==> src/rtl/adc_pkg.sv <==
// Shared types and default parameters for the ADC0809-style converter
// responder: FSM state encoding, default widths and default timing.
package adc_pkg;

   localparam int DW_DEF       = 8;
   localparam int ADDR_W_DEF   = 2;
   localparam int EOC_DLY_DEF  = 2;
   localparam int CONV_CYC_DEF = 8;

   typedef enum logic [1:0] {
      IDLE  = 2'd0,
      DELAY = 2'd1,
      CONV  = 2'd2
   } adc_state_e;

endpackage

==> src/rtl/adc_edge_det.sv <==
// Single-bit registered rising-edge detector. The output is high during the
// cycle in which the input is 1 and its registered copy is still 0.
module adc_edge_det (
   input  logic clk_i,
   input  logic rst_ni,
   input  logic d_i,
   output logic rise_o
);

   logic d_q;

   // Registered copy of the input, cleared by reset so a high level at
   // reset release is seen as an edge.
   always_ff @(posedge clk_i or negedge rst_ni) begin
      if (!rst_ni) d_q <= 1'b0;
      else         d_q <= d_i;
   end

   assign rise_o = d_i & ~d_q;

endmodule

==> src/rtl/adc0809_responder.sv <==
// Converter side of an ADC0809-style handshake (ALE/START/OE in, EOC and
// data out) used in place of the physical converter. The addressed channel
// is sampled on the START rising edge, EOC falls EOC_DLY cycles later and
// rises CONV_CYC cycles after that, when the result register updates.
// Optional feature macro ADC_OVERRUN_EN adds a sticky 'overrun' output,
// set by a START edge while busy and cleared by a G_D rising edge.
module adc0809_responder
   import adc_pkg::*;
#(
   parameter int DW       = DW_DEF,
   parameter int ADDR_W   = ADDR_W_DEF,
   parameter int EOC_DLY  = EOC_DLY_DEF,
   parameter int CONV_CYC = CONV_CYC_DEF
) (
   input  logic                      clk,
   input  logic                      reset,
   input  logic                      ale,
   input  logic                      start,
   input  logic                      g_d,
   input  logic [ADDR_W-1:0]         addr,
   input  logic [(2**ADDR_W)*DW-1:0] ch_data,
   output logic                      eoc,
   output logic [DW-1:0]             dout,
   output logic                      busy
`ifdef ADC_OVERRUN_EN
   ,
   output logic                      overrun
`endif
);

   localparam int NCH     = 2**ADDR_W;
   localparam int CNT_MAX = (EOC_DLY > CONV_CYC) ? EOC_DLY : CONV_CYC;
   localparam int CNT_W   = (CNT_MAX > 1) ? $clog2(CNT_MAX) : 1;
   localparam logic [CNT_W-1:0] DLY_LOAD  = CNT_W'(EOC_DLY - 1);
   localparam logic [CNT_W-1:0] CONV_LOAD = CNT_W'(CONV_CYC - 1);

   logic              ale_rise;
   logic              start_rise;
   adc_state_e        state_q,  state_d;
   logic [CNT_W-1:0]  cnt_q,    cnt_d;
   logic              eoc_q,    eoc_d;
   logic [ADDR_W-1:0] addr_l_q, addr_l_d;
   logic [DW-1:0]     sample_q, sample_d;
   logic [DW-1:0]     result_q, result_d;
   logic [ADDR_W-1:0] sel;
   logic [DW-1:0]     ch_sel;

   adc_edge_det u_ale_edge (
      .clk_i  (clk),
      .rst_ni (reset),
      .d_i    (ale),
      .rise_o (ale_rise)
   );

   adc_edge_det u_start_edge (
      .clk_i  (clk),
      .rst_ni (reset),
      .d_i    (start),
      .rise_o (start_rise)
   );

   // Channel select: an address being latched this cycle bypasses addr_l.
   always_comb begin
      sel    = ale_rise ? addr : addr_l_q;
      ch_sel = '0;
      for (int k = 0; k < NCH; k++) begin
         if (sel == ADDR_W'(k)) ch_sel = ch_data[k*DW +: DW];
      end
   end

   // Next-state logic: a START edge always (re)samples and re-enters DELAY;
   // otherwise DELAY and CONV count down to their expiry actions.
   always_comb begin
      state_d  = state_q;
      cnt_d    = cnt_q;
      eoc_d    = eoc_q;
      addr_l_d = ale_rise ? addr : addr_l_q;
      sample_d = sample_q;
      result_d = result_q;
      if (start_rise) begin
         sample_d = ch_sel;
         cnt_d    = DLY_LOAD;
         state_d  = DELAY;
      end else begin
         case (state_q)
            DELAY: begin
               if (cnt_q == '0) begin
                  eoc_d   = 1'b0;
                  cnt_d   = CONV_LOAD;
                  state_d = CONV;
               end else begin
                  cnt_d = cnt_q - CNT_W'(1);
               end
            end
            CONV: begin
               if (cnt_q == '0) begin
                  result_d = sample_q;
                  eoc_d    = 1'b1;
                  state_d  = IDLE;
               end else begin
                  cnt_d = cnt_q - CNT_W'(1);
               end
            end
            default: ;
         endcase
      end
   end

   // State, counter, handshake and data registers; reset discards any
   // conversion in flight.
   always_ff @(posedge clk or negedge reset) begin
      if (!reset) begin
         state_q  <= IDLE;
         cnt_q    <= '0;
         eoc_q    <= 1'b1;
         addr_l_q <= '0;
         sample_q <= '0;
         result_q <= '0;
      end else begin
         state_q  <= state_d;
         cnt_q    <= cnt_d;
         eoc_q    <= eoc_d;
         addr_l_q <= addr_l_d;
         sample_q <= sample_d;
         result_q <= result_d;
      end
   end

   assign eoc  = eoc_q;
   assign busy = (state_q != IDLE);
   assign dout = g_d ? result_q : '0;

`ifdef ADC_OVERRUN_EN
   logic g_d_rise;
   logic overrun_q, overrun_d;

   adc_edge_det u_gd_edge (
      .clk_i  (clk),
      .rst_ni (reset),
      .d_i    (g_d),
      .rise_o (g_d_rise)
   );

   // Sticky overrun flag; a restart in the same cycle as a read wins.
   always_comb begin
      overrun_d = overrun_q;
      if (g_d_rise)           overrun_d = 1'b0;
      if (start_rise && busy) overrun_d = 1'b1;
   end

   // Overrun register.
   always_ff @(posedge clk or negedge reset) begin
      if (!reset) overrun_q <= 1'b0;
      else        overrun_q <= overrun_d;
   end

   assign overrun = overrun_q;
`endif

endmodule

==> config.mk <==
export PLATFORM = asap7
export DESIGN_NAME = adc0809_responder
export DESIGN_NICKNAME = d
export VERILOG_FILES = /design/src/rtl/adc_pkg.sv /design/src/rtl/adc_edge_det.sv /design/src/rtl/adc0809_responder.sv
export SDC_FILE = /design/constraint.sdc
export NUM_CORES = 1
export LEC_CHECK = 0
export BUFFER_PORTS_ARGS = -buffer_cell BUFx4_ASAP7_75t_R
export CORE_AREA = 1 1 9.2 7.4
export CORNER = BC
export CTS_BUF_LIST = BUFx4_ASAP7_75t_R BUFx8_ASAP7_75t_R BUFx16f_ASAP7_75t_R
export DETAILED_ROUTE_END_ITERATION = 12
export DIE_AREA = 0 0 10.2 8.4
export GPL_TIMING_DRIVEN = 0
export PLACE_DENSITY = 0.76
export SYNTH_ARGS = -nofsm -noshare
export SYNTH_HDL_FRONTEND = slang
export SYNTH_SLANG_ARGS = --single-unit
==> constraint.sdc <==
# times in ps, capacitances in fF
create_clock -name clk -period 156 [get_ports clk]
set_clock_uncertainty 10 [all_clocks]
set_input_delay 7.8 -clock clk [delete_from_list [all_inputs] [get_ports clk]]
set_output_delay 7.8 -clock clk [all_outputs]
set_load 1 [all_outputs]
==> flow_summary.json, run 1 <==
{
  "clock-root-buffer": "BUFx4",
  "synth.largest_area_cell": "DFFASRHQNx1",
  "crit_fanout": 7,
  "ys_warn_count": 1,
  "dr.pass1.iters": 4,
  "clk_latency_ps": 41,
  "dieArea_um2": 85.7,
  "synth_top_area_share_pct": 42.3,
  "synth_cells": 164,
  "tightest_slew_ps": 84.6,
  "grt_pass1_wl_um": 846,
  "h-tree-depth": 1,
  "drt_first_iter_violations": 30,
  "die_h_um": 8.40,
  "initial_core_util_pct": 46.0,
  "dp.cells": 283,
  "final_core_util_pct": 71.4,
  "die_w_um": 10.2,
  "yosys_most_used_dff": "DFFASRHQNx1",
  "pre_cts_slack_ps": -30.5,
  "core_um2": 50.6,
  "postSynth.asyncResetShare_pct": 100,
  "fin_ws_ps": -30.9,
  "grt_setup_unrepaired": "yes",
  "power_mw": 1.16,
  "synth_cell_types": 29,
  "hold_start": "ch_data[6]",
  "fmax_mhz": 5350,
  "cts_buffers": 3,
  "cts_tree": "done",
  "min_period_ps": 187,
  "ff2ff_path_depth": 6,
  "crit_type": "reg -> reg",
  "maxSlewHeadroom_pct": 73.6,
  "cp_slowest_cell": "DFFASRHQNx1",
  "areaGrowthSynthToFinish_pct": 55.0,
  "critPathArrivalTime_ps": 205,
  "failed_checks": "negative setup slack",
  "p_leak_nw": 21.5,
  "drive_above_1_share_pct": 61.1,
  "timing.setup.tns_ps": -404,
  "ys_top_cells_by_area": "DFFASRHQNx1 (42%), OA21x2 (11%), NAND2x1 (8.3%)",
  "dpl.hpwl_um": 359,
  "cp_num_buf_inv": 1,
  "cp_top_family": "compound AO/OA/AOI/OAI gates",
  "synth_seq_cells": 26,
  "final_cell_mix": "BUFx4 (50), BUFx2 (41), OA21x2 (26), DFFASRHQNx1 (26), TIEHIx1 (26)",
  "drc": 0,
  "fp-row-count": 23,
  "yosysSeqAreaShare_pct": 42.3,
  "min_to": "sample_q[6]",
  "cp_slowest_stage_delay_ps": 54,
  "ant_nets": 0,
  "io_pins": 49,
  "routedWlPerCell_um": 1.54,
  "drt-total-wl_um": 522,
  "io_buffers": 48,
  "final_cells": 339,
  "grt_use_total_pct": 7.80,
  "required_ps": 175,
  "setup_viol": 18,
  "critPathLaunchType": "flop",
  "worstPathCellList": "NAND2x2, BUFx6f, AND3x1, AO21x2, AO221x1, AO21x1",
  "drv_cap": 0,
  "overflow": 0,
  "clkSinkCount": 26,
  "num-fill-cells": 249,
  "cp-startpoint": "u_ale_edge.d_q",
  "synth_area_um2": 23.3,
  "fin_nets": 333,
  "clk_pin_slew_ps": 22,
  "detail_route.vias_per_cell": 5.91,
  "grt_pass1_vias": 1936,
  "p_per_area_nw_per_um2": 32100,
  "vias": 2003,
  "avgSynthCellArea_um2": 0.142,
  "hold_viol_final": 0,
  "ir_drop_mv": 10.2,
  "layout_commonest_cell": "BUFx4",
  "hold_class": "in -> reg",
  "min_path_cells": 4,
  "end_kind": "flop",
  "report.final.slew_viol_count": 0,
  "grt_start_max_net_pins": 27,
  "cts_max_path_buffers": 2,
  "finalCritPeriodShare_pct": 120,
  "place_congestion": 0.495,
  "antenna_cells": 0,
  "outcome": "finished with violations",
  "r2r-start": "u_ale_edge.d_q",
  "reg2reg_to": "sample_q[1]",
  "rrSetupSlack_ps": -31
}
cell type report:
type                    count  area [um2]  share of cell area [%]
tie cells                  26        1.14                    3.15
clock inverters             1      0.0729                   0.202
multi-input cells         114        12.5                    34.5
plain buffers               7       0.802                    2.22
flip-flops and latches     26        9.86                    27.3
clock buffers               3       0.306                   0.847
inverters                  14       0.627                    1.74
well taps                  46        1.34                    3.71
repair buffers            102        9.52                    26.4
stage by stage:
step / hold WS [ps] / instance area (um2)
floorplan: -28.0 / 24.4
global placement: 5.15 / 30.6
detailed placement: 5.23 / 30.6
CTS: 0.376 / 35.2
global route: 0.391 / 36.1
finish: 0.279 / 36.1
power by group:
group          internal [mW]  switching [mW]  total [mW]
sequential             0.350          0.0485       0.399
combinational          0.371           0.260       0.631
clock                 0.0501          0.0795       0.130
worst register-to-register path, delay by kind of cell (launching register included):
family,cells,stage delay (ps)
AOI/OAI and AO/OA,3,56
buffers and inverters,1,17
DFF,1,54
and+or+nand+nor,2,38
registers in the layout, summed over array words and instances (netlist names):
register	cells
addr_l_q	2
sample_q	8
result_q	8
u_ale_edge.d_q	1
cnt_q	3
eoc	1
u_start_edge.d_q	1
state_q	2
routing by layer:
layer  global-route usage (%)  routed length, um
M2                       16.5                176
M7                          0                  0
M5                       1.90                 22
M4                       3.35                 66
M6                          0                  0
M3                       16.3                257
worst max path at each step:
| stage | to | slack (ps) | cells past startpoint |
|---|---|---|---|
| 2_1_floorplan | result_q[6] | -21 | 6 |
| 3_3_place_gp | sample_q[2] | -29 | 6 |
| 3_5_place_dp | sample_q[5] | -30 | 6 |
| 4_1_cts | sample_q[5] | -27 | 6 |
| 5_1_grt | sample_q[1] | -35 | 6 |
| 6_report | sample_q[1] | -31 | 6 |
cells in the mapped netlist, types with 2 or more instances:
| cell | number |
|---|---|
| NOR2x1 | 3 |
| AND3x1 | 7 |
| BUFx2 | 4 |
| BUFx3 | 2 |
| AND2x4 | 2 |
| BUFx6f | 2 |
| AND2x2 | 12 |
| AO221x1 | 7 |
| DFFASRHQNx1 | 26 |
| OAI21x1 | 3 |
| OA211x2 | 9 |
| AOI21x1 | 2 |
| OA21x2 | 26 |
| INVx1 | 14 |
| AO21x1 | 10 |
| NAND2x1 | 22 |
cells by family after synthesis:
group	count (synthesis)	synth area share (%)
AO/OA/AOI/OAI	60	28.2
AND/OR/NAND/NOR	53	21.6
flip-flops	26	42.3
buffers and inverters	23	7.00
XOR/XNOR	1	0.688
other	1	0.188
what timing repair did:
item / CTS / global route
setup buffers: 9 / 6
hold buffers: 38 / 0
gates cloned: 1 / 0
hold endpoints to repair: 40 / 0
setup endpoints to repair: 18 / 20
resized for setup: 10 / 10
pin swaps: 3 / 4
Note: power is estimated with default switching activity, not from simulation.
==> run 2, diff against run 1 <==
CORE_AREA = 1 1 9 7.3   (was 1 1 9.2 7.4)
CTS_BUF_LIST = BUFx4_ASAP7_75t_R BUFx8_ASAP7_75t_R   (was BUFx4_ASAP7_75t_R BUFx8_ASAP7_75t_R BUFx16f_ASAP7_75t_R)
DIE_AREA = 0 0 10 8.3   (was 0 0 10.2 8.4)
PLACE_DENSITY = 0.78   (was 0.76)
==> run 2 against run 1 <==
Compared with the run above: largest cell class unchanged; the flow still finishes with violations (negative setup slack); largest power group unchanged; die area is 3.1% lower; setup slack hardly changed; highest routed layer unchanged; critical path depth stayed put.
==> flow_summary.json, run 2 (synthesized netlist as in run 1, its figures left out) <==
{
  "internal_power_uw": 765,
  "ant_nets": 0,
  "die_w_um": 10,
  "final_core_util_pct": 73.5,
  "hold_viol_final": 0,
  "place_congestion": 0.500,
  "ir_drop_mv": 10.4,
  "grt_use_total_pct": 7.83,
  "combPwrFrac_pct": 54.1,
  "io_buffers": 48,
  "cts_max_path_buffers": 2,
  "clk_pin_slew_ps": 21,
  "io_pins": 49,
  "worst_hold_slack_ps": 0.462,
  "top_regs": "result_q (8), sample_q (8), cnt_q (3)",
  "place_area_um2": 30.6,
  "drc": 0,
  "clock-root-buffer": "BUFx4",
  "power_mw": 1.15,
  "drt-total-wl_um": 512,
  "fin_ws_ps": -30.8,
  "critPathArrivalTime_ps": 205,
  "num-fill-cells": 243,
  "dr.pass1.iters": 3,
  "fp-row-count": 23,
  "p_per_area_nw_per_um2": 31700,
  "dieArea_um2": 83.0,
  "layout_commonest_cell": "BUFx4",
  "rrSetupSlack_ps": -31,
  "power.switching_uw": 383,
  "clk_latency_ps": 41,
  "tightest_slew_ps": 85.1,
  "setup_viol": 18,
  "stdcell_area_um2": 36.2,
  "clkSinkCount": 26,
  "drive_above_1_share_pct": 61.0,
  "required_ps": 174,
  "failed_checks": "negative setup slack",
  "cts_buffers": 3,
  "crit_fanout": 7,
  "switching_share_pct": 33.4,
  "overflow": 0,
  "drv_cap": 0,
  "die_h_um": 8.30,
  "vias": 2000,
  "dpl.hpwl_um": 359,
  "power_frac_clock_pct": 11.1,
  "areaGrowthSynthToFinish_pct": 55.4,
  "final_cell_mix": "BUFx4 (50), BUFx2 (41), OA21x2 (26), DFFASRHQNx1 (26), TIEHIx1 (26)",
  "fin_nets": 335,
  "fmax_mhz": 5350,
  "grt_pass1_wl_um": 824,
  "core_um2": 49.3,
  "detail_route.vias_per_cell": 5.87,
  "grt_pass1_vias": 1843,
  "grt_setup_unrepaired": "yes",
  "drt_first_iter_violations": 26,
  "pwr-share-seq_pct": 34.8,
  "antenna_cells": 0,
  "finalCritPeriodShare_pct": 120,
  "initial_core_util_pct": 47.3,
  "cts_tree": "done",
  "report.final.slew_viol_count": 0,
  "p_leak_nw": 21.5,
  "maxSlewHeadroom_pct": 73.4,
  "hold_class": "in -> reg",
  "grt_start_max_net_pins": 27,
  "crit_type": "reg -> reg",
  "h-tree-depth": 1,
  "min_period_ps": 187,
  "critPathLaunchType": "flop",
  "end_kind": "flop",
  "outcome": "finished with violations",
  "routedWlPerCell_um": 1.50
}
run 2: cell count changes in the layout (fill, tap and decap cells not counted):
cell    before  now
INVx1       13   14
AND2x2      11   12
BUFx3       12   14
INVx2        1    0
BUFx6f       5    4
run 2: power groups by stage:
stage	registers (mW)	logic (mW)	clock network [mW]
detailed placement	0.403	0.516	0
global placement	0.402	0.511	0
finish	0.400	0.621	0.128
CTS	0.394	0.587	0.130
floorplan	0.399	0.398	0
global route	0.403	0.643	0.136
run 2: per-layer routing:
metal	wire length (um)	vias up	GRT usage, %
M1	-	803	-
M2	180	1049	17.4
M3	248	117	15.3
M4	53	31	2.76
M5	29	0	2.90
M6	0	0	0
M7	0	-	0
run 2: metrics by stage:
stage	instances	TNS (ps)	worst slack, ps
finish	341	-415	-30.8
CTS	336	-412	-33.2
global route	341	-475	-33.9
detailed placement	283	-462	-30.2
global placement	283	-447	-29.5
floorplan	189	-343	-21.3
run 2: layout make-up:
type / count / area, um2 / area share [%]
Sequential cell: 26 / 9.86 / 27.2
Timing Repair Buffer: 102 / 9.46 / 26.1
Clock inverter: 1 / 0.0729 / 0.201
Multi-Input combinational cell: 115 / 12.6 / 34.6
Clock buffer: 3 / 0.306 / 0.845
Inverter: 14 / 0.612 / 1.69
Tie cell: 26 / 1.14 / 3.14
Tap cell: 46 / 1.34 / 3.70
Buffer: 8 / 0.889 / 2.45
run 2: repair_timing:
action                                  in CTS  in global routing
endpoints found under the hold margin       40                  0
hold buffers                                38                  0
setup buffers                                9                  6
cloned                                       2                  0
gates resized for setup                      7                 12
pin swaps                                    4                  4
endpoints found under the setup margin      18                 20
run 2: worst paths after layout:
| kind | cells after the start | startpoint | to |
|---|---|---|---|
| hold reg to reg | 2 | result_q[4] | result_q[4] |
| min in group asynchronous | 4 | reset | cnt_q[0] |
| max in group asynchronous | 4 | reset | eoc |
| setup reg to reg | 6 | u_ale_edge.d_q | sample_q[2] |
| hold / removal | 4 | addr[0] | addr_l_q[0] |
| setup / recovery | 6 | u_ale_edge.d_q | sample_q[2] |
run 2: critical path, cell delays in order (launching register included):
cell	delay, ps
DFFASRHQNx1	54
NAND2x2	19
BUFx3	16
AND3x1	17
OR2x2	20
AO221x1	24
AO21x1	14
==> run 3, diff against run 2 <==
--- a/config.mk
+++ b/config.mk
@@ -15,2 +15,3 @@
 export PLACE_DENSITY = 0.78
+export SLEW_MARGIN = 20
 export SYNTH_ARGS = -nofsm -noshare
==> constraint.sdc (replaced) <==
# times in ps, capacitances in fF
create_clock -name clk -period 156 [get_ports clk]
set_clock_uncertainty 10 [all_clocks]
set_input_delay 39 -clock clk [delete_from_list [all_inputs] [get_ports clk]]
set_output_delay 39 -clock clk [all_outputs]
set_load 1 [all_outputs]
==> run 3 against run 2 <==
Compared with the run above: the run still ends with negative setup slack unresolved; maximum frequency grew 0.51%; first-iteration DRC count grew 7.7%; final area shrank 2.7%; register-to-register slack is essentially flat; count of clock-buffer cells in the layout is the same; via count shrank 2.3%; worst hold slack gained 2.1 ps; total power grew 12%; setup slack gained 0.95 ps; largest power group unchanged.
==> flow_summary.json, run 3 (synthesized netlist as in run 1, its figures left out) <==
{
  "outcome": "finished with violations",
  "failed_checks": "negative setup slack",
  "setup_viol": 30,
  "maxSlewHeadroom_pct": 82.2,
  "grt_pass1_vias": 1767,
  "grt_setup_unrepaired": "yes",
  "timing.setup.tns_ps": -537,
  "final_cell_mix": "BUFx4 (41), BUFx3 (26), OA21x2 (26), DFFASRHQNx1 (26), TIEHIx1 (26)",
  "cp_slowest_stage_delay_ps": 54,
  "crit_type": "reg -> reg",
  "h-tree-depth": 1,
  "drc": 0,
  "antenna_cells": 0,
  "detail_route.vias_per_cell": 6.13,
  "dieArea_um2": 83.0,
  "place_congestion": 0.500,
  "overflow": 0,
  "final_core_util_pct": 71.5,
  "ant_nets": 0,
  "io_buffers": 48,
  "top_regs": "result_q (8), sample_q (8), cnt_q (3)",
  "min_period_ps": 186,
  "die_w_um": 10,
  "required_ps": 175,
  "grt_use_total_pct": 7.55,
  "critPathLaunchType": "flop",
  "tightest_slew_ps": 56.8,
  "cts_tree": "done",
  "cts_buffers": 3,
  "drive_above_1_share_pct": 57.9,
  "crit_fanout": 7,
  "die_h_um": 8.30,
  "dr.pass1.iters": 2,
  "io_pins": 49,
  "p_per_area_nw_per_um2": 36300,
  "fin_nets": 313,
  "dpl.hpwl_um": 359,
  "hold_viol_final": 0,
  "drt_first_iter_violations": 28,
  "finalCritPeriodShare_pct": 119,
  "clkSinkCount": 26,
  "vias": 1954,
  "ir_drop_mv": 10.8,
  "report.final.slew_viol_count": 0,
  "fmax_mhz": 5380,
  "worstPathCellList": "NAND2x2, BUFx3, AND3x1, OR2x2, AO221x1, AO21x1",
  "drv_cap": 0,
  "hold_class": "in -> async",
  "clk_latency_ps": 41,
  "fin_ws_ps": -29.9,
  "grt_start_max_net_pins": 27,
  "initial_core_util_pct": 47.3,
  "end_kind": "flop",
  "cp_num_buf_inv": 1,
  "cp_top_family": "simple AND/OR/NAND/NOR gates",
  "areaGrowthSynthToFinish_pct": 51.3,
  "fp-row-count": 23,
  "cp_slowest_cell": "DFFASRHQNx1",
  "critPathArrivalTime_ps": 204,
  "routedWlPerCell_um": 1.58,
  "layout_commonest_cell": "BUFx4",
  "p_leak_nw": 21.5,
  "grt_pass1_wl_um": 798,
  "cts_max_path_buffers": 2,
  "clock-root-buffer": "BUFx4",
  "clk_pin_slew_ps": 20,
  "core_um2": 49.3,
  "drt-total-wl_um": 504
}
-- run 3: cell types whose count changed in the layout (fill, tap and decap cells not counted) --
cell,before,now
BUFx2,41,6
BUFx3,14,26
BUFx6f,4,14
BUFx4,50,41
-- run 3: timing repair --
action	in CTS	in global routing
hold buffers	3	0
pin swaps	7	6
endpoints found under the setup margin	28	29
gates cloned	2	0
setup buffers	23	5
gates resized for setup	30	10
endpoints found under the hold margin	27	0
-- run 3: where the power goes --
| part | total, mW | internal (mW) | switching [mW] |
|---|---|---|---|
| clock network | 0.129 | 0.0501 | 0.0789 |
| logic | 0.751 | 0.468 | 0.283 |
| registers | 0.400 | 0.350 | 0.0501 |
-- run 3: final timing paths --
kind | from | depth (start not counted) | endpoint | slack, ps
max reg2reg | u_ale_edge.d_q | 6 | sample_q[2] | -30
min in group clk | start | 2 | u_start_edge.d_q | 3
max | u_ale_edge.d_q | 6 | sample_q[2] | -30
min reg2reg | sample_q[2] | 2 | result_q[2] | 40
max in group asynchronous | reset | 2 | eoc | 98
min | reset | 2 | u_start_edge.d_q | 3
-- run 3: stage by stage --
stage,power (mW),hold slack (ps),cells,setup WS (ps),instance area (um2)
after global placement,0.913,36.6,283,-32.3,30.6
after CTS,1.25,2.80,315,-33.2,34.5
after floorplan,0.796,3.21,189,-21.3,24.4
final,1.28,2.56,319,-29.9,35.3
after global routing,1.32,2.53,319,-34.4,35.3
after detailed placement,0.919,36.6,283,-32.7,30.6
-- run 3: metal layers --
layer	track usage [%]	wire [um]	share of wire, %
M4	2.86	61	12
M5	2.58	27	5.4
M6	0	0	0
M2	17.4	172	34
M7	0	0	0
M3	14.2	242	48
-- run 3: final cells by class --
cell class                      count  area, um2
Timing Repair Buffer               80       8.44
Tap cell                           46       1.34
Tie cell                           26       1.14
Sequential cell                    26       9.86
Clock buffer                        3      0.306
Fill cell                         250       14.0
Clock inverter                      1     0.0729
Buffer                              8      0.948
Multi-Input combinational cell    115       12.6
Inverter                           14      0.612
